--- src/rtl/level_round_judge.sv ---
// level_round_judge: runs one gold-miner level.
// Loads the level goal on start, counts the level timer down once per CLK_HZ
// clocks, accumulates collected gold value (saturating at 4095) and judges
// pass/fail when the timer expires or the field is cleared.
// Optional feature: define LRJ_PAUSE_EN to let the pause input freeze the timer.
//
// state   | meaning
// --------+-----------------------------------------------------------
// IDLE    | waiting for start; outputs hold the last level's values
// RUNNING | timer counting, score accumulating
// JUDGE   | one cycle: compare level_score against goal
// PASSED  | one cycle: cycle_level pulse, then back to IDLE
// FAILED  | terminal: game_over held until resetN

module level_round_judge #(
    parameter int CLK_HZ        = 50_000_000,
    parameter int LEVEL_SECONDS = 60,
    parameter int GOAL_BASE     = 650,
    parameter int GOAL_STEP     = 400
) (
    input  logic        clk,
    input  logic        resetN,
    input  logic        start,
    input  logic [1:0]  level_idx,
    input  logic        score_valid,
    input  logic [7:0]  score_value,
    input  logic        all_collected,
    input  logic        pause,
    output logic        running,
    output logic [6:0]  seconds_left,
    output logic [11:0] level_score,
    output logic [11:0] goal,
    output logic        cycle_level,
    output logic        game_over
);

    localparam int PW = (CLK_HZ > 1) ? $clog2(CLK_HZ) : 1;
    localparam logic [PW-1:0] PRE_TC = PW'(CLK_HZ - 1);

    typedef enum logic [2:0] {
        S_IDLE,
        S_RUNNING,
        S_JUDGE,
        S_PASSED,
        S_FAILED
    } state_t;

    state_t state, state_nxt;

    logic [PW-1:0] prescaler;
    logic          freeze;
    logic          tick;
    logic          expiry;
    logic [31:0]   goal_raw;
    logic [11:0]   goal_load;
    logic [12:0]   score_sum;
    logic [11:0]   score_next;

`ifdef LRJ_PAUSE_EN
    assign freeze = pause;
`else
    logic unused_pause;
    assign unused_pause = pause;
    assign freeze       = 1'b0;
`endif

    // Timer tick at prescaler terminal count; expiry is the tick reaching zero.
    assign tick   = (state == S_RUNNING) && !freeze && (prescaler == PRE_TC);
    assign expiry = tick && (seconds_left == 7'd1);

    // Goal for the requested level, clamped to the 12-bit output range.
    always_comb begin
        goal_raw  = 32'(GOAL_BASE) + 32'(GOAL_STEP) * {30'd0, level_idx};
        goal_load = (goal_raw > 32'd4095) ? 12'hFFF : goal_raw[11:0];
    end

    // Saturating score accumulation.
    always_comb begin
        score_sum  = {1'b0, level_score} + {5'd0, score_value};
        score_next = score_sum[12] ? 12'hFFF : score_sum[11:0];
    end

    // State register.
    always_ff @(posedge clk or negedge resetN) begin
        if (!resetN) state <= S_IDLE;
        else         state <= state_nxt;
    end

    // Next-state logic and state-decoded outputs.
    always_comb begin
        state_nxt   = state;
        running     = 1'b0;
        cycle_level = 1'b0;
        game_over   = 1'b0;
        case (state)
            S_IDLE: begin
                if (start) state_nxt = S_RUNNING;
            end
            S_RUNNING: begin
                running = 1'b1;
                if (expiry || all_collected) state_nxt = S_JUDGE;
            end
            S_JUDGE: begin
                state_nxt = (level_score >= goal) ? S_PASSED : S_FAILED;
            end
            S_PASSED: begin
                cycle_level = 1'b1;
                state_nxt   = S_IDLE;
            end
            S_FAILED: begin
                game_over = 1'b1;
            end
            default: state_nxt = S_IDLE;
        endcase
    end

    // Level datapath: load on start, count and accumulate while running.
    always_ff @(posedge clk or negedge resetN) begin
        if (!resetN) begin
            prescaler    <= '0;
            seconds_left <= '0;
            level_score  <= '0;
            goal         <= '0;
        end else if (state == S_IDLE && start) begin
            prescaler    <= '0;
            seconds_left <= 7'(LEVEL_SECONDS);
            level_score  <= '0;
            goal         <= goal_load;
        end else if (state == S_RUNNING) begin
            if (!freeze) prescaler <= tick ? '0 : prescaler + PW'(1);
            if (tick && seconds_left != 7'd0) seconds_left <= seconds_left - 7'd1;
            if (score_valid) level_score <= score_next;
        end
    end

endmodule

--- config.mk ---
export PLATFORM = ihp-sg13g2
export DESIGN_NAME = level_round_judge
export DESIGN_NICKNAME = d
export VERILOG_FILES = /design/src/rtl/level_round_judge.sv
export SDC_FILE = /design/constraint.sdc
export NUM_CORES = 1
export LEC_CHECK = 0
export BUFFER_PORTS_ARGS = -buffer_cell sg13g2_buf_2
export CAP_MARGIN = 25
export CORE_MARGIN = 30
export CORE_UTILIZATION = 55
export CTS_BUF_LIST = sg13g2_buf_8 sg13g2_buf_16
export DETAILED_ROUTE_END_ITERATION = 10
export PLACE_DENSITY_LB_ADDON = 0.12
export REMOVE_ABC_BUFFERS = 1
export SYNTH_ARGS = -nofsm -noshare
export SYNTH_HDL_FRONTEND = slang
export SYNTH_SLANG_ARGS = --single-unit
--- constraint.sdc ---
create_clock -name clk -period 2.8 [get_ports clk]
set_clock_uncertainty 0.05 [all_clocks]
set_input_delay 0.42 -clock clk [delete_from_list [all_inputs] [get_ports clk]]
set_output_delay 0.42 -clock clk [all_outputs]
set_load 0.1 [all_outputs]
--- ihp-sg13g2_excerpts/config.mk ---
# From ihp-sg13g2/config.mk (excerpt)
# A value set with ?= is a default, which the design's own settings replace.
export DONT_USE_CELLS += \
sg13g2_lgcp_1 \
sg13g2_sighold \
sg13g2_slgcp_1 \
sg13g2_dfrbp_2
export CORE_MARGIN ?= 17.5
export PLACE_DENSITY ?= 0.65
export MIN_ROUTING_LAYER    ?= Metal2
export MAX_ROUTING_LAYER    ?= Metal5
--- ihp-sg13g2_excerpts/tech.lef ---
# From ihp-sg13g2/lef/sg13g2_tech.lef (excerpt)
LAYER Metal2
  TYPE ROUTING ;
  DIRECTION VERTICAL ;
  PITCH 0.48 ;
  WIDTH 0.20 ;
END Metal2
LAYER Metal3
  TYPE ROUTING ;
  DIRECTION HORIZONTAL ;
  PITCH 0.42 ;
  WIDTH 0.20 ;
END Metal3
LAYER Metal4
  TYPE ROUTING ;
  DIRECTION VERTICAL ;
  PITCH 0.48 ;
  WIDTH 0.20 ;
END Metal4
LAYER Metal5
  TYPE ROUTING ;
  DIRECTION HORIZONTAL ;
  PITCH 0.42 ;
  WIDTH 0.20 ;
END Metal5
# From ihp-sg13g2/lef/sg13g2_stdcell.lef (excerpt)
SITE CoreSite
  CLASS CORE ;
  SIZE 0.48 BY 3.78 ;
END CoreSite
--- ihp-sg13g2_excerpts/setRC.tcl ---
# From ihp-sg13g2/setRC.tcl (excerpt)
# Resistance in kohm and capacitance in pF, per um of wire. Final timing uses extracted values instead.
set_layer_rc -layer Metal2 -resistance 2.53519E-03 -capacitance 1.69121E-04
set_layer_rc -layer Metal3 -resistance 1.54329E-03 -capacitance 1.82832E-04
set_layer_rc -layer Metal4 -resistance 6.31424E-04 -capacitance 1.66454E-04
set_layer_rc -layer Metal5 -resistance 6.84051E-04 -capacitance 8.57431E-05
set_wire_rc -signal -resistance 2.07259E-03 -capacitance 1.73072E-04
set_wire_rc -clock -resistance 2.48603E-03 -capacitance 1.44812E-04
--- ihp-sg13g2_excerpts/cells.lib ---
/* An excerpt, not the whole library; the values are those that the flow read. Cells: for some kinds
   of gate, the type with the most total area after synthesis of run 1. It also covers part of the
   worst setup path after synthesis of run 1. Delay tables are given for some arcs of that path.
   Other cells, attributes and tables are omitted. */
/* ihp-sg13g2/lib/sg13g2_stdcell_typ_1p20V_25C.lib */
library (sg13g2_stdcell_typ_1p20V_25C) {
  delay_model : table_lookup;
  capacitive_load_unit (1,pf);
  leakage_power_unit : "1pW";
  time_unit : "1ns";
  voltage_unit : "1V";
  input_threshold_pct_fall : 50;
  input_threshold_pct_rise : 50;
  nom_temperature : 25;
  nom_voltage : 1.2;
  output_threshold_pct_fall : 50;
  output_threshold_pct_rise : 50;
  slew_lower_threshold_pct_fall : 20;
  slew_lower_threshold_pct_rise : 20;
  slew_upper_threshold_pct_fall : 80;
  slew_upper_threshold_pct_rise : 80;
  operating_conditions (sg13g2_stdcell_typ_1p20V_25C) {
    process : 1;
    temperature : 25;
    voltage : 1.2;
  }
  lu_table_template (TIMING_DELAY_7x7ds1) {
    variable_1 : input_net_transition;
    variable_2 : total_output_net_capacitance;
  }
  cell (sg13g2_a21oi_1) {
    area : 9.072;
    pin (Y) {
      direction : "output";
      function : "!((A1*A2)+B1)";
      timing () {
        related_pin : "A1";
        timing_sense : negative_unate;
        timing_type : combinational;
        cell_fall (TIMING_DELAY_7x7ds1) {
          index_1 ("0.0186, 0.0966, 0.174, 0.3294, 0.6408, 1.263, 2.5074");
          index_2 ("0.001, 0.0234, 0.039, 0.0648, 0.108, 0.18, 0.3");
          values ( \
            "0.0394872, 0.134277, 0.198303, 0.303911, 0.480465, 0.77393, 1.26324", \
            "0.0686326, 0.176287, 0.240891, 0.346468, 0.522885, 0.816986, 1.30587", \
            "0.0868663, 0.213236, 0.281434, 0.38842, 0.564757, 0.85844, 1.34795", \
            "0.112125, 0.271752, 0.351187, 0.467424, 0.647851, 0.941855, 1.43065", \
            "0.147382, 0.359059, 0.459309, 0.598676, 0.801644, 1.10879, 1.59943", \
            "0.194549, 0.483526, 0.615471, 0.796653, 1.04631, 1.40214, 1.92879", \
            "0.256659, 0.649864, 0.832757, 1.07519, 1.40579, 1.85542, 2.48437" \
          );
        }
      }
    }
    pin (A1) {
      direction : "input";
      capacitance : 0.00301392;
      rise_capacitance : 0.00298592;
      fall_capacitance : 0.00304192;
    }
    pin (A2) {
      direction : "input";
      capacitance : 0.00304949;
      rise_capacitance : 0.00309582;
      fall_capacitance : 0.00300316;
    }
    pin (B1) {
      direction : "input";
      capacitance : 0.00287829;
      rise_capacitance : 0.0029488;
      fall_capacitance : 0.00280779;
    }
  }
  cell (sg13g2_buf_4) {
    area : 14.5152;
    pin (X) {
      direction : "output";
      function : "A";
      timing () {
        related_pin : "A";
        timing_sense : positive_unate;
        timing_type : combinational;
        cell_rise (TIMING_DELAY_7x7ds1) {
          index_1 ("0.0186, 0.0966, 0.174, 0.3294, 0.6408, 1.263, 2.5074");
          index_2 ("0.001, 0.0936, 0.156, 0.2592, 0.432, 0.72, 1.2");
          values ( \
            "0.0708627, 0.146472, 0.190494, 0.262318, 0.382614, 0.582578, 0.915767", \
            "0.112562, 0.189354, 0.233147, 0.305124, 0.425221, 0.625319, 0.958699", \
            "0.142069, 0.221334, 0.264958, 0.336668, 0.456993, 0.657009, 0.989728", \
            "0.186016, 0.270647, 0.313167, 0.384914, 0.504516, 0.704125, 1.03711", \
            "0.250398, 0.343617, 0.387176, 0.458528, 0.576566, 0.774763, 1.10751", \
            "0.343592, 0.452729, 0.497676, 0.567669, 0.685707, 0.882699, 1.21466", \
            "0.476174, 0.609273, 0.659483, 0.731131, 0.84833, 1.04444, 1.3752" \
          );
        }
      }
    }
    pin (A) {
      direction : "input";
      capacitance : 0.00370215;
      rise_capacitance : 0.0038592;
      fall_capacitance : 0.00354511;
    }
  }
  cell (sg13g2_dfrbpq_1) {
    area : 48.9888;
    cell_leakage_power : 510.516;
    pin (Q) {
      direction : "output";
      function : "IQ";
    }
    pin (CLK) {
      direction : "input";
      capacitance : 0.00276968;
      rise_capacitance : 0.00296935;
      fall_capacitance : 0.00253673;
    }
    pin (D) {
      direction : "input";
      capacitance : 0.00141962;
      rise_capacitance : 0.00140953;
      fall_capacitance : 0.00142972;
    }
    pin (RESET_B) {
      direction : "input";
      capacitance : 0.00508666;
      rise_capacitance : 0.00509659;
      fall_capacitance : 0.00507838;
    }
    ff (IQ,IQN) {
      clear : "RESET_B'";
      clocked_on : "CLK";
      next_state : "D";
    }
  }
  cell (sg13g2_nand2_1) {
    area : 7.2576;
    cell_leakage_power : 81.2456;
    pin (Y) {
      direction : "output";
      function : "!(A*B)";
    }
    pin (A) {
      direction : "input";
      capacitance : 0.00288593;
      rise_capacitance : 0.00292764;
      fall_capacitance : 0.00284422;
    }
    pin (B) {
      direction : "input";
      capacitance : 0.00297812;
      rise_capacitance : 0.00309603;
      fall_capacitance : 0.0028602;
    }
  }
  cell (sg13g2_nor2_1) {
    area : 7.2576;
    cell_leakage_power : 82.9235;
    pin (Y) {
      direction : "output";
      function : "!(A+B)";
    }
    pin (A) {
      direction : "input";
      capacitance : 0.00304068;
      rise_capacitance : 0.00301218;
      fall_capacitance : 0.00306918;
    }
    pin (B) {
      direction : "input";
      capacitance : 0.00291906;
      rise_capacitance : 0.00299277;
      fall_capacitance : 0.00284534;
    }
  }
  cell (sg13g2_o21ai_1) {
    area : 9.072;
    cell_leakage_power : 126.64;
    pin (Y) {
      direction : "output";
      function : "!((A1+A2)*B1)";
    }
    pin (A1) {
      direction : "input";
      capacitance : 0.00337155;
      rise_capacitance : 0.00346418;
      fall_capacitance : 0.00327892;
    }
    pin (A2) {
      direction : "input";
      capacitance : 0.0033406;
      rise_capacitance : 0.00352754;
      fall_capacitance : 0.00315366;
    }
    pin (B1) {
      direction : "input";
      capacitance : 0.00320963;
      rise_capacitance : 0.00329962;
      fall_capacitance : 0.00311964;
    }
  }
  cell (sg13g2_or3_1) {
    area : 12.7008;
    pin (X) {
      direction : "output";
      function : "(A+B+C)";
      timing () {
        related_pin : "A";
        timing_sense : positive_unate;
        timing_type : combinational;
        cell_rise (TIMING_DELAY_7x7ds1) {
          index_1 ("0.0186, 0.0966, 0.174, 0.3294, 0.6408, 1.263, 2.5074");
          index_2 ("0.001, 0.0234, 0.039, 0.0648, 0.108, 0.18, 0.3");
          values ( \
            "0.0645564, 0.132197, 0.175907, 0.247575, 0.367481, 0.566365, 0.897842", \
            "0.105442, 0.173477, 0.217147, 0.288899, 0.408647, 0.608101, 0.939378", \
            "0.133239, 0.202366, 0.245998, 0.317735, 0.437532, 0.636829, 0.968314", \
            "0.174046, 0.245745, 0.289029, 0.360503, 0.480099, 0.67908, 1.01067", \
            "0.231771, 0.310101, 0.353214, 0.424589, 0.543907, 0.742666, 1.07424", \
            "0.308918, 0.400592, 0.444142, 0.51498, 0.633435, 0.831727, 1.16281", \
            "0.411124, 0.523262, 0.569597, 0.641246, 0.760746, 0.959053, 1.28954" \
          );
        }
      }
    }
    pin (A) {
      direction : "input";
      capacitance : 0.00259423;
      rise_capacitance : 0.00260481;
      fall_capacitance : 0.00258366;
    }
    pin (B) {
      direction : "input";
      capacitance : 0.00252763;
      rise_capacitance : 0.00256438;
      fall_capacitance : 0.00249088;
    }
    pin (C) {
      direction : "input";
      capacitance : 0.00240308;
      rise_capacitance : 0.00249939;
      fall_capacitance : 0.00230678;
    }
  }
}
Word level (Yosys, flattened, before mapping)
Cells that the tools add are included.

$add $sub $neg: 4. Multipliers: 1. Div/mod/pow operators: 0. Magnitude comparators: 2. Equal/unequal tests: 8. Shift-type cells: 0. Mux-type cells: 18. Bitwise operators: 1. Reduce and logical (&&, ||, !) cells: 13.

Operators by type and width (count): $mux 26 (3); $mux 12 (5); $add 26x1->26 const B (1); $eq 26x26->1 const B (1); $mux 7 (3); $add 12x8->13 (1); $add 10x11->12 const A (1); $ge 12x12->1 (1); $gt 12x12->1 const B (1); $pmux 3 s4 (1); $mux 3 (3); $eq 7x1->1 const B (1); $mul 5x2->7 const A (1); $reduce_bool 7->1 (1); $sub 7x1->7 const B (1); $eq 3x2->1 const B (2); $reduce_bool 2->1 (3); $logic_and 1x1->1 (4); $reduce_and 2->1 (2); $eq 3x1->1 const B (1); $eq 3x3->1 const B (1); $logic_not 3->1 (1); $mux 1 (3); $reduce_and 3->1 (1); other kinds (4) (4).

Register bits after elaboration: 60. Latch bits: 0. RAM bits: 0. Memory bits (read-only): 0. Input bits: 16. Output and inout bits: 34. Memories: 0.

Longest topological paths before layout
Gate-level depths: netlist of run 1.

Depth in word-level cells: 6. Gate-level depth with buffers: 9.

Worst setup path after synthesis of run 1
Ideal clock, no wire load.

Path type: flip-flop to flip-flop. Start: register level_score[2]. End: register level_score[1]. Arrival time: 1.637 ns. Required time: 2.611 ns. Path slack: 0.974 ns. Stages on the path, launching flop included: 9. Period minus slack after synthesis: 1.826 ns. Path through: dfrbpq_1 a21oi_1 a221oi_1 or3_1 buf_4 a21oi_1 nor3_2 o21ai_1 a221oi_1.

Longest elaborated chain between the ends: 5.

Ends and longest elaborated chain: start: declaration (line 31) `output logic [11:0] level_score,`; start signal: assignment (line 132) `if (score_valid) level_score <= score_next;`; $add 12x8->13 (line 79) `score_sum = {1'b0, level_score} + {5'd0, score_value};`; $mux 12 (line 80) `score_next = score_sum[12] ? 12'hFFF : score_sum[11:0];`; $mux 12 (line 132); $mux 12 (line 129) `end else if (state == S_RUNNING) begin`; $mux 12 (line 124) `end else if (state == S_IDLE && start) begin`.

Every way passes these cells. The select of a mux whose other input is x is not followed. A chain may end at the register's enable or synchronous reset.

Final worst setup path of run 1
Start: register prescaler[14]. End: register prescaler[22].

Longest elaborated chain between the ends: 5. Elaborated cells between the ends (all ways): 6. Classes of those cells: add/sub: 1; eq/ne: 1; mux: 3; reduce/logical: 1.

Ends and longest elaborated chain: start: declaration (line 50) `logic [PW-1:0] prescaler;`; start signal: assignment (line 130) `if (!freeze) prescaler <= tick ? '0 : prescaler + PW'(1);`; parallel branches: the longest is 2 deep, another holds $add 26x1->26; $mux 26 * (line 130); $mux 26 * (line 129); $mux 26 * (line 124).

Every way passes the cells marked *. The select of a mux whose other input is x is not followed.

Use of the excerpt's cells after synthesis of run 1
Cells by type: dfrbpq_1 (count 54, area 2645.4 µm²); o21ai_1 (count 49, area 444.5 µm²); nor2_1 (count 46, area 333.8 µm²); nand2_1 (count 40, area 290.3 µm²); a21oi_1 (count 18, area 163.3 µm²); or3_1 (count 4, area 50.8 µm²); buf_4 (count 1, area 14.5 µm²); types not in the excerpt (26) (count 180, area 1872.3 µm²); all cells (count 392, area 5815.0 µm²).

Cell delays on the worst setup path before layout of run 1
Ideal clock, no wire load.

Path type: flip-flop to flip-flop. Clock arrival at the launching flip-flop: 0.0000 ns.

Arc by arc: dfrbpq_1 (arc CLK->Q, edges rise->rise, input transition 0.0000 ns, output load 0.1252 pF, arc delay 0.4949 ns, arrival at the output 0.4949 ns); a21oi_1 (arc A1->Y, edges rise->fall, input transition 0.5116 ns, output load 0.0089 pF, arc delay 0.1995 ns, arrival at the output 0.6944 ns); a221oi_1 (arc B2->Y, edges fall->rise, input transition 0.1495 ns, output load 0.0056 pF, arc delay 0.1925 ns, arrival at the output 0.8869 ns); or3_1 (arc A->X, edges rise->rise, input transition 0.1464 ns, output load 0.0039 pF, arc delay 0.1321 ns, arrival at the output 1.0190 ns); buf_4 (arc A->X, edges rise->rise, input transition 0.0320 ns, output load 0.0269 pF, arc delay 0.0992 ns, arrival at the output 1.1182 ns); a21oi_1 (arc A1->Y, edges rise->fall, input transition 0.0442 ns, output load 0.0120 pF, arc delay 0.0974 ns, arrival at the output 1.2156 ns); nor3_2 (arc A->Y, edges fall->rise, input transition 0.0906 ns, output load 0.0209 pF, arc delay 0.1828 ns, arrival at the output 1.3985 ns); o21ai_1 (arc A1->Y, edges rise->fall, input transition 0.1856 ns, output load 0.0030 pF, arc delay 0.1018 ns, arrival at the output 1.5003 ns); a221oi_1 (arc A2->Y, edges fall->rise, input transition 0.0569 ns, output load 0.0014 pF, arc delay 0.1371 ns, arrival at the output 1.6374 ns).

Arrival time: 1.6374 ns. Required time: 2.6115 ns. Path slack: 0.9740 ns.

==> metrics.md, run 1 <==
| Metric | Value |
|---|---|
| Status | `complete, no violations` |
| Post-route setup TNS | `0 ps` |
| Die height | `163 um` |
| Post-synthesis cell type count | `33` |
| Register Area | `0.00265 mm2` |
| Crit path time final | `1810 ps` |
| Drt wl/cell | `24.0 um` |
| Largest family of logic cells by synthesized area | `simple AND/OR/NAND/NOR gates` |
| Crit-path leading delay family | `simple AND/OR/NAND/NOR gates` |
| Antenna-violating nets left | `0` |
| Final wirelength | `10.8 mm` |
| Final setup viols | `0` |
| Via count | `2,835` |
| Xor and xnor area share after synthesis | `5.74%` |
| Initial drt markers | `156` |
| Final period util | `64.5%` |
| Cts hold-fix bufs | `0` |
| Top cell type's share of synthesized area | `45.5%` |
| Overall Global Routing Usage | `5.70%` |
| Largest net degree at the start of global routing | `9` |
| Final setup margin | `993 ps` |
| CP Cell Sequence | `nand4_1 > nor2_1 > nand4_1 > and2_1 > buf_1 > a21oi_1 > nand2b_1 > o21ai_1` |
| # fillers | `572` |
| Final std cells w/o fill | `451` |
| # IOs | `50` |
| Crit. End Element | `flop` |
| Drt first pass iters | `4` |
| Die area | `0.0265 mm2` |
| RSZ-0062 raised after global routing | `no` |
| Starting density of the core | `55.7%` |
| Crit path buf inv count | `1` |
| Largest cells by area after synthesis | `dfrbpq_1 45%, o21ai_1 7.6%, nor2_1 5.7%` |
| Dominant cell type by area after synthesis | `dfrbpq_1` |
| DR vias/cell | `6.29` |
| Final hold violations | `0` |
| Simple-gate share of the synthesized area | `28.2%` |
| Nets | `467` |
| Compound-gate portion of the synthesized area | `15.2%` |
| Placed cell area | `0.00624 mm2` |
| Worst slew pin tran | `466 ps` |
| DPL Wire Length | `8.60 mm` |
| First-pass GRT wire length | `17.6 mm` |
| Power density cells | `413 mW/mm2` |
| Final Util | `61.9%` |
| CTS tree | `built` |
| # DRC | `0` |
| Most frequent cells in the layout | `54 x dfrbpq_1, 49 x o21ai_1, 46 x nor2_1, 44 x buf_2, 40 x nand2_1` |
| Crit-path max cell delay | `400 ps` |
| Antenna cell count | `0` |
| Max-slew violation count | `0` |
| Total Power | `2.66 mW` |
| Max clock buf depth | `2` |
| Leakage power total | `275 nW` |
| Synth Register Bits | `54` |
| H-tree depth | `3` |
| Most frequent CP cell | `nand4_1` |
| Worst-Skew Late Latency | `180 ps` |
| Site Rows | `27` |
| Mean post-synth cell area | `14.8 um2` |
| Register area share after synthesis | `45.5%` |
| Crit path required time | `2800 ps` |
| Die W | `163 um` |
| Placement Setup Slack | `827 ps` |
| Max cap viols | `0` |
| Tap cells | `0` |
| Max-fanout violation count | `0` |
| Num CTS Buffers | `9` |
| Maximum vdd ir drop | `4720 uV` |
| Relative slew slack | `81.4%` |
| CTS resizes | `0` |
| Postcts setup bufs | `0` |
| Fin area | `0.00646 mm2` |
| DP Cell Count | `440` |
| Antenna violations before repair | `0` |
| Synth warnings | `1` |
| I/O Buffers | `44` |
| Worst hold path class | `flop to flop` |
| Vias in the first global route | `2,863` |
| Fraction of layout cells with a size suffix above 1 | `13.1%` |
| Worst-path maximum fanout | `8` |
| Most common library cell in the layout ignoring fill and taps | `dfrbpq_1` |
| Synthesized area | `0.00582 mm2` |
| Arrival time at the worst endpoint | `1810 ps` |
| Clock sink count | `54` |
| Syn-to-layout area delta | `11.1%` |
| Gr ovfl total | `0` |
| Worst Hold Path Cells | `2` |
| Reg2reg setup slack | `990 ps` |
| Clock Pin Slew Worst Setup and Hold Paths | `30 ps` |
| Critical hold path startpoint | `seconds_left[6]$_DFFE_PN0P_` |
| Worst Hold End | `seconds_left[6]$_DFFE_PN0P_` |
| Slowest CP cell | `nand4_1` |
| Synth Flop Type | `dfrbpq_1` |
| Synth Instances | `392` |
| R2R Path Start | `prescaler[14]$_DFFE_PN0P_` |
| Post-synthesis mux area share | `0.624%` |
| R2R cell count | `8` |
| R2R Path End | `prescaler[22]$_DFFE_PN0P_` |
| Multi-input logic area | `0.00290 mm2` |
| WS Path Type | `flop to flop` |
| Clk Tree Root Cell | `buf_8` |
| Gpl congestion | `0.511` |
| CP startpoint kind | `flop` |
| Min Hold Slack | `246 ps` |
| Fmax | `553 MHz` |
| Core Area | `0.0104 mm2` |
per-layer routing:
layer	wire (um)	share of wire, %	track usage [%]	up-vias
Metal2	5430	50	13.9	1252
Metal4	276	2.5	0	0
Metal5	0	0	0	-
Metal3	5140	47	9.42	64
Metal1	-	-	-	1519
worst min-delay path: stages, from the launching register on:
cell and delay [ps]:
dfrbpq_1 190, inv_1 40, nor3_1 40
flip-flops by register name, indices dropped and copies added, names as in the netlist:
| register | cells |
|---|---|
| goal | 6 |
| prescaler | 26 |
| level_score | 12 |
| state | 3 |
| seconds_left | 7 |
cell usage after synthesis, types with 8 or more instances:
cell	instances
inv_1	22
nand3_1	19
and2_1	18
nand2_1	40
dfrbpq_1	54
nor3_1	12
nand4_1	8
buf_1	18
xor2_1	13
xnor2_1	10
a21oi_1	18
nor2_1	46
o21ai_1	49
a221oi_1	11
cell type report:
| type | instances | area share [%] |
|---|---|---|
| multi-input combinational | 296 | 44.9 |
| sequential | 54 | 41.0 |
| timing repair buffer | 64 | 8.43 |
| clock buffer | 9 | 3.29 |
| inverter | 22 | 1.85 |
| tie | 4 | 0.449 |
| clock inverter | 2 | 0.169 |
where the power goes:
part	internal, mW	switching (mW)	total, mW
combinational	0.246	0.719	0.964
sequential	1.20	0.0811	1.28
clock	0.239	0.183	0.422
total	1.68	0.983	2.66
logic make-up after synthesis:
kind of cell | count (synthesis)
flops | 54
compound gates | 88
other cells | 1
mux | 2
buf+inv | 41
simple gates | 183
xor+xnor | 23
how the worst max path moves through the flow:
| stage | from | endpoint | slack [ps] | depth (start not counted) |
|---|---|---|---|---|
| after floorplan | level_score[2]$_DFFE_PN0P_ | level_score[1]$_DFFE_PN0P_ | 960 | 7 |
| after global placement | score_value[0] | level_score[1]$_DFFE_PN0P_ | 860 | 8 |
| after detailed placement | score_value[0] | level_score[1]$_DFFE_PN0P_ | 830 | 8 |
| after CTS | state[2]$_DFFE_PN0P_ | running | 980 | 5 |
| after global routing | prescaler[14]$_DFFE_PN0P_ | prescaler[21]$_DFFE_PN0P_ | 790 | 8 |
| final | prescaler[14]$_DFFE_PN0P_ | prescaler[22]$_DFFE_PN0P_ | 990 | 8 |
Note: power is estimated with default switching activity, not from simulation.
==> inputs of run 2 (changes only) <==
--- a/config.mk
+++ b/config.mk
@@ -8,7 +8,7 @@
 export BUFFER_PORTS_ARGS = -buffer_cell sg13g2_buf_2
 export CAP_MARGIN = 25
 export CORE_MARGIN = 30
-export CORE_UTILIZATION = 55
+export CORE_UTILIZATION = 52
 export CTS_BUF_LIST = sg13g2_buf_8 sg13g2_buf_16
 export DETAILED_ROUTE_END_ITERATION = 10
 export PLACE_DENSITY_LB_ADDON = 0.12
==> constraint.sdc (replaced) <==
create_clock -name clk -period 1.5 [get_ports clk]
set_clock_uncertainty 0.05 [all_clocks]
set_input_delay 0.225 -clock clk [delete_from_list [all_inputs] [get_ports clk]]
set_output_delay 0.225 -clock clk [all_outputs]
set_load 0.1 [all_outputs]
==> metrics.md, run 2 (synthesis results as in run 1) <==
| Metric | Value |
|---|---|
| Antenna violations before repair | `0 (unchanged)` |
| Die height | `166 um (+1.8%)` |
| DR vias/cell | `6.01 (-4.4%)` |
| Power density cells | `727 mW/mm2 (+76%)` |
| Die area | `0.0275 mm2 (+3.6%)` |
| CP startpoint kind | `flop` |
| Nets | `534 (+14%)` |
| Regs by FF count | `prescaler: 26 flops, level_score: 12 flops, seconds_left: 7 flops` |
| Gr ovfl total | `0 (unchanged)` |
| WS Path Type | `flop to flop` |
| DPL Wire Length | `9.23 mm (+7.3%)` |
| Clk Tree Root Cell | `buf_8` |
| Most frequent cells in the layout | `65 x buf_1, 61 x buf_2, 49 x o21ai_1, 48 x dfrbpq_1, 41 x nor2_1` |
| Antenna cell count | `0 (unchanged)` |
| Fmax | `674 MHz (+22%)` |
| Gpl congestion | `0.502 (-1.7%)` |
| Max-fanout violation count | `0 (unchanged)` |
| Site Rows | `27 (unchanged)` |
| Max clock buf depth | `2 (unchanged)` |
| # fillers | `575 (+0.52%)` |
| Crit path required time | `1480 ps (-1320 ps)` |
| Num CTS Buffers | `9 (unchanged)` |
| Drt first pass iters | `4 (unchanged)` |
| Maximum vdd ir drop | `10,500 uV (+120%)` |
| Fraction of layout cells with a size suffix above 1 | `20.1% (+7.0 points)` |
| Final period util | `98.9% (+34 points)` |
| Core Area | `0.0107 mm2 (+2.8%)` |
| CTS tree | `built` |
| RSZ-0062 raised after global routing | `yes` |
| Max-slew violation count | `0 (unchanged)` |
| Die W | `166 um (+1.8%)` |
| Max cap viols | `0 (unchanged)` |
| Syn-to-layout area delta | `22.9%` |
| Clock sink count | `54 (unchanged)` |
| Crit path time final | `1480 ps (-323 ps)` |
| Most flops, register | `prescaler` |
| Worst slew pin tran | `331 ps (-135 ps)` |
| # DRC | `0 (unchanged)` |
| DP Cell Count | `485 (+10%)` |
| Via count | `3,112 (+9.8%)` |
| Clock Pin Slew Worst Setup and Hold Paths | `30 ps (about the same)` |
| # IOs | `50 (unchanged)` |
| Worst-Skew Late Latency | `170 ps (about the same)` |
| Starting density of the core | `54.2% (-1.5 points)` |
| I/O Buffers | `44 (unchanged)` |
| Most common library cell in the layout ignoring fill and taps | `buf_1` |
| Antenna-violating nets left | `0 (unchanged)` |
| Status | `complete, no violations` |
| Drt wl/cell | `22.6 um (-5.8%)` |
| Worst-path maximum fanout | `4 (-4)` |
| Arrival time at the worst endpoint | `1470 ps (-340 ps)` |
| Post-route setup TNS | `0 ps (unchanged)` |
| Overall Global Routing Usage | `5.59% (-0.11 points)` |
| Crit. End Element | `flop` |
| H-tree depth | `3 (unchanged)` |
| Initial drt markers | `151 (-3.2%)` |
| Final hold violations | `0 (unchanged)` |
| Final setup viols | `0 (unchanged)` |
| Leakage power total | `256 nW (-6.8%)` |
| Max FFs per register | `26 (unchanged)` |
| Vias in the first global route | `3,126 (+9.2%)` |
| Tap cells | `0 (unchanged)` |
| First-pass GRT wire length | `18.6 mm (+5.6%)` |
| Final std cells w/o fill | `518 (+15%)` |
| Final Util | `66.6% (+4.7 points)` |
| Final wirelength | `11.7 mm (+8.2%)` |
| Worst hold path class | `input pin to flop` |
| Relative slew slack | `86.8% (+5.4 points)` |
| Largest net degree at the start of global routing | `9 (unchanged)` |
==> run 2: changes by cell type in the layout (fill, tap and decap cells not counted), moves of 3 or more <==
cell / change
buf_4: +3
nor2_2: +5
buf_2: +17
dfrbpq_1: -6
nor3_2: +3
buf_1: +45
nor4_1: -3
a21oi_1: -5
dfrbpq_2: +6
a21oi_2: +5
nor2_1: -5
nor4_2: +3
nor3_1: -3
==> run 2: metal layers <==
layer	up-vias	track usage, %	routed length, um
Metal5	-	0	0
Metal4	0	0.223	556
Metal3	92	9.00	5170
Metal2	1368	13.7	6000
Metal1	1652	-	-
==> run 2: worst paths after layout <==
| check | start | to | slack, ps | cells past startpoint |
|---|---|---|---|---|
| worst max-delay path | level_score[0]$_DFFE_PN0P_ | level_score[5]$_DFFE_PN0P_ | 20 | 8 |
| worst min register to register | seconds_left[6]$_DFFE_PN0P_ | seconds_left[6]$_DFFE_PN0P_ | 240 | 2 |
| worst min-delay path | level_idx[0] | goal[7]$_DFFE_PN0P_ | 190 | 2 |
| min in group asynchronous | resetN | seconds_left[1]$_DFFE_PN0P_ | 220 | 1 |
| max in group asynchronous | resetN | level_score[5]$_DFFE_PN0P_ | 720 | 3 |
| worst max register to register | level_score[0]$_DFFE_PN0P_ | level_score[5]$_DFFE_PN0P_ | 20 | 8 |
==> run 2: metrics by stage <==
stage / hold WS (ps) / setup WS, ps / cell area, um2 / power (mW)
2_1_floorplan: 218 / -337 / 5690 / 3.76
3_3_place_gp: 228 / -54.2 / 6610 / 4.30
3_5_place_dp: 227 / -100 / 6610 / 4.34
4_1_cts: 182 / -1.95 / 6880 / 5.13
5_1_grt: 182 / -86.8 / 7150 / 5.44
6_report: 185 / 15.9 / 7150 / 5.20
==> run 2: layout make-up <==
cell class | count | area [um2] | share of cell area, %
clock buffer | 9 | 212 | 2.97
clock inverter | 2 | 10.9 | 0.152
inverter | 22 | 120 | 1.68
multi-input combinational | 296 | 3000 | 42.0
sequential | 54 | 2660 | 37.2
tie | 4 | 29.0 | 0.406
timing repair buffer | 131 | 1120 | 15.6
==> run 2: timing repair <==
| action | in CTS | in global routing |
|---|---|---|
| endpoints found under the setup margin | 6 | 28 |
| setup buffers | 6 | 18 |
| hold buffers | 0 | 0 |
| pin swaps | 2 | 38 |
| gates resized for setup | 2 | 29 |
| hold endpoints to repair | 0 | 0 |
==> run 2: power breakdown <==
group	internal [mW]	total, mW	switching, mW
logic	0.611	2.03	1.42
clock network	0.446	0.774	0.328
registers	2.24	2.39	0.154
total	3.30	5.20	1.90
==> run 2: worst max-delay path: stages, from the launching register on <==
cell and delay (ps):
dfrbpq_2 200, nand3_1 140, a221oi_1 200, or3_1 200
buf_2 120, a21oi_2 60, or3_1 160, and3_1 90
nor4_2 120
==> inputs of run 3 (changes only) <==
--- a/config.mk
+++ b/config.mk
@@ -7,6 +7,7 @@
 export LEC_CHECK = 0
 export BUFFER_PORTS_ARGS = -buffer_cell sg13g2_buf_2
 export CAP_MARGIN = 25
+export CORE_ASPECT_RATIO = 1.75
 export CORE_MARGIN = 30
 export CORE_UTILIZATION = 52
 export CTS_BUF_LIST = sg13g2_buf_8 sg13g2_buf_16
==> metrics.md, run 3 (synthesis results as in run 1) <==
| Metric | Value |
|---|---|
| Arrival time at the worst endpoint | `1480 ps (about the same)` |
| Nets | `514 (-3.7%)` |
| Drt wl/cell | `24.2 um (+6.7%)` |
| Worst slew pin tran | `293 ps (-38.1 ps)` |
| Max-fanout violation count | `0 (unchanged)` |
| Antenna cell count | `0 (unchanged)` |
| Final Util | `64.3% (-2.3 points)` |
| Regs by FF count | `prescaler: 26 flops, level_score: 12 flops, seconds_left: 7 flops` |
| Die area | `0.0280 mm2 (+1.8%)` |
| CP startpoint kind | `flop` |
| Clock Pin Slew Worst Setup and Hold Paths | `30 ps (about the same)` |
| Max cap viols | `0 (unchanged)` |
| Core Area | `0.0108 mm2 (+1.1%)` |
| Worst Hold Path Cells | `2 (unchanged)` |
| CTS tree | `built` |
| Tap cells | `0 (unchanged)` |
| Overall Global Routing Usage | `5.85% (+0.26 points)` |
| Most common library cell in the layout ignoring fill and taps | `buf_2` |
| Most frequent cells in the layout | `55 x buf_2, 51 x buf_1, 49 x o21ai_1, 49 x dfrbpq_1, 40 x nor2_1` |
| Final wirelength | `12.0 mm (+2.6%)` |
| Largest net degree at the start of global routing | `9 (unchanged)` |
| Initial drt markers | `193 (+28%)` |
| Relative slew slack | `88.3% (+1.5 points)` |
| I/O Buffers | `44 (unchanged)` |
| Via count | `3,086 (-0.84%)` |
| R2R cell count | `9 (+1)` |
| Max clock buf depth | `2 (unchanged)` |
| Drt first pass iters | `4 (unchanged)` |
| Antenna violations before repair | `0 (unchanged)` |
| Max-slew violation count | `0 (unchanged)` |
| # DRC | `0 (unchanged)` |
| Worst hold path class | `input pin to flop` |
| CP Cell Sequence | `nand3_1 > a221oi_1 > or3_1 > buf_8 > a21oi_2 > buf_1 > o21ai_1 > a21oi_1 > nor4_1` |
| Fin area | `0.00697 mm2 (-2.4%)` |
| Clock sink count | `54 (unchanged)` |
| Placement Setup Slack | `-141 ps (-41.4 ps)` |
| Final setup margin | `6.70 ps (-9.15 ps)` |
| Placed cell area | `0.00655 mm2 (-0.96%)` |
| Power density cells | `746 mW/mm2 (+2.5%)` |
| Slowest CP cell | `a221oi_1` |
| Die height | `200 um (+21%)` |
| H-tree depth | `3 (unchanged)` |
| Leakage power total | `276 nW (+7.9%)` |
| Critical hold path startpoint | `level_idx[0]` |
| Max FFs per register | `26 (unchanged)` |
| DR vias/cell | `6.20 (+3.1%)` |
| Worst-path maximum fanout | `7 (+3)` |
| Worst Hold End | `goal[7]$_DFFE_PN0P_` |
| Worst-Skew Late Latency | `170 ps (about the same)` |
| Site Rows | `36 (+33%)` |
| Most flops, register | `prescaler` |
| Antenna-violating nets left | `0 (unchanged)` |
| Clk Tree Root Cell | `buf_8` |
| Gpl congestion | `0.522 (+4.1%)` |
| First-pass GRT wire length | `18.5 mm (-0.77%)` |
| Final period util | `99.6% (+0.61 points)` |
| WS Path Type | `flop to flop` |
| Crit path required time | `1490 ps (about the same)` |
| Final setup viols | `0 (unchanged)` |
| Num CTS Buffers | `9 (unchanged)` |
| Crit. End Element | `flop` |
| Fraction of layout cells with a size suffix above 1 | `19.3% (-0.80 points)` |
| Status | `complete, no violations` |
| Final std cells w/o fill | `498 (-3.9%)` |
| Starting density of the core | `53.6% (-0.57 points)` |
| # IOs | `50 (unchanged)` |
| Total Power | `5.20 mW (about the same)` |
| Syn-to-layout area delta | `19.9%` |
| R2R Path End | `level_score[5]$_DFFE_PN0P_` |
| RSZ-0062 raised after global routing | `yes` |
| Die W | `140 um (-16%)` |
| Final hold violations | `0 (unchanged)` |
| Maximum vdd ir drop | `8400 uV (-20%)` |
| Vias in the first global route | `2,821 (-9.8%)` |
| Crit path time final | `1490 ps (+9.15 ps)` |
| Gr ovfl total | `0 (unchanged)` |
| Crit-path max cell delay | `200 ps (about the same)` |
| DPL Wire Length | `9.65 mm (+4.6%)` |
| Reg2reg setup slack | `7 ps (about the same)` |
| DP Cell Count | `476 (-1.9%)` |
| R2R Path Start | `level_score[0]$_DFFE_PN0P_` |
| Fmax | `670 MHz (-0.61%)` |
-- run 3: cell types whose count changed in the layout (fill, tap and decap cells not counted), sizes merged --
cell and change:
buf -20
-- run 3: worst max-delay path by stage --
stage	startpoint	endpoint	slack, ps	depth (start not counted)
6_report	level_score[0]$_DFFE_PN0P_	level_score[5]$_DFFE_PN0P_	7	9
5_1_grt	level_score[0]$_DFFE_PN0P_	level_score[5]$_DFFE_PN0P_	-150	9
4_1_cts	level_score[2]$_DFFE_PN0P_	level_score[0]$_DFFE_PN0P_	4	8
3_5_place_dp	score_value[0]	level_score[0]$_DFFE_PN0P_	-140	8
3_3_place_gp	score_value[0]	level_score[0]$_DFFE_PN0P_	-90	8
2_1_floorplan	level_score[2]$_DFFE_PN0P_	level_score[1]$_DFFE_PN0P_	-340	7
-- run 3: where the power goes --
part           internal (mW)  total (mW)  switching [mW]
Clock                  0.446       0.786           0.341
Sequential              2.24        2.39           0.152
Combinational          0.595        2.02            1.43
Total                   3.28        5.20            1.92
-- run 3: what timing repair did --
action / CTS / global route
resized for setup: 0 / 26
setup endpoints to repair: 7 / 29
setup buffers: 1 / 10
pin swaps: 4 / 36
hold endpoints to repair: 0 / 0
hold buffers: 0 / 0
-- run 3: area by class of cell --
class | instances | area (um2)
Clock buffer | 9 | 212
Sequential cell | 54 | 2650
Timing Repair Buffer | 111 | 978
Tie cell | 4 | 29.0
Clock inverter | 2 | 10.9
Fill cell | 574 | 3870
Multi-Input combinational cell | 296 | 2970
Inverter | 22 | 122
-- run 3: worst max-delay path: cells and delay by family, from the launching register on --
family	cells	cell delay (ps)
AND/OR/NAND/NOR	3	470
flip-flops	1	190
buffers and inverters	2	180
AO/OA/AOI/OAI	4	460
-- run 3: metrics by stage --
step,setup TNS [ps],hold WS (ps)
finish,0,177
global route,-1120,164
CTS,0,169
detailed placement,-952,240
global placement,-557,223
floorplan,-5150,218
-- run 3: metal layers --
metal	vias up	routed length (um)	track usage [%]
Metal2	1374	7000	17.2
Metal4	2	636	0
Metal3	96	4380	7.44
Metal1	1614	-	-
Metal5	-	20	0
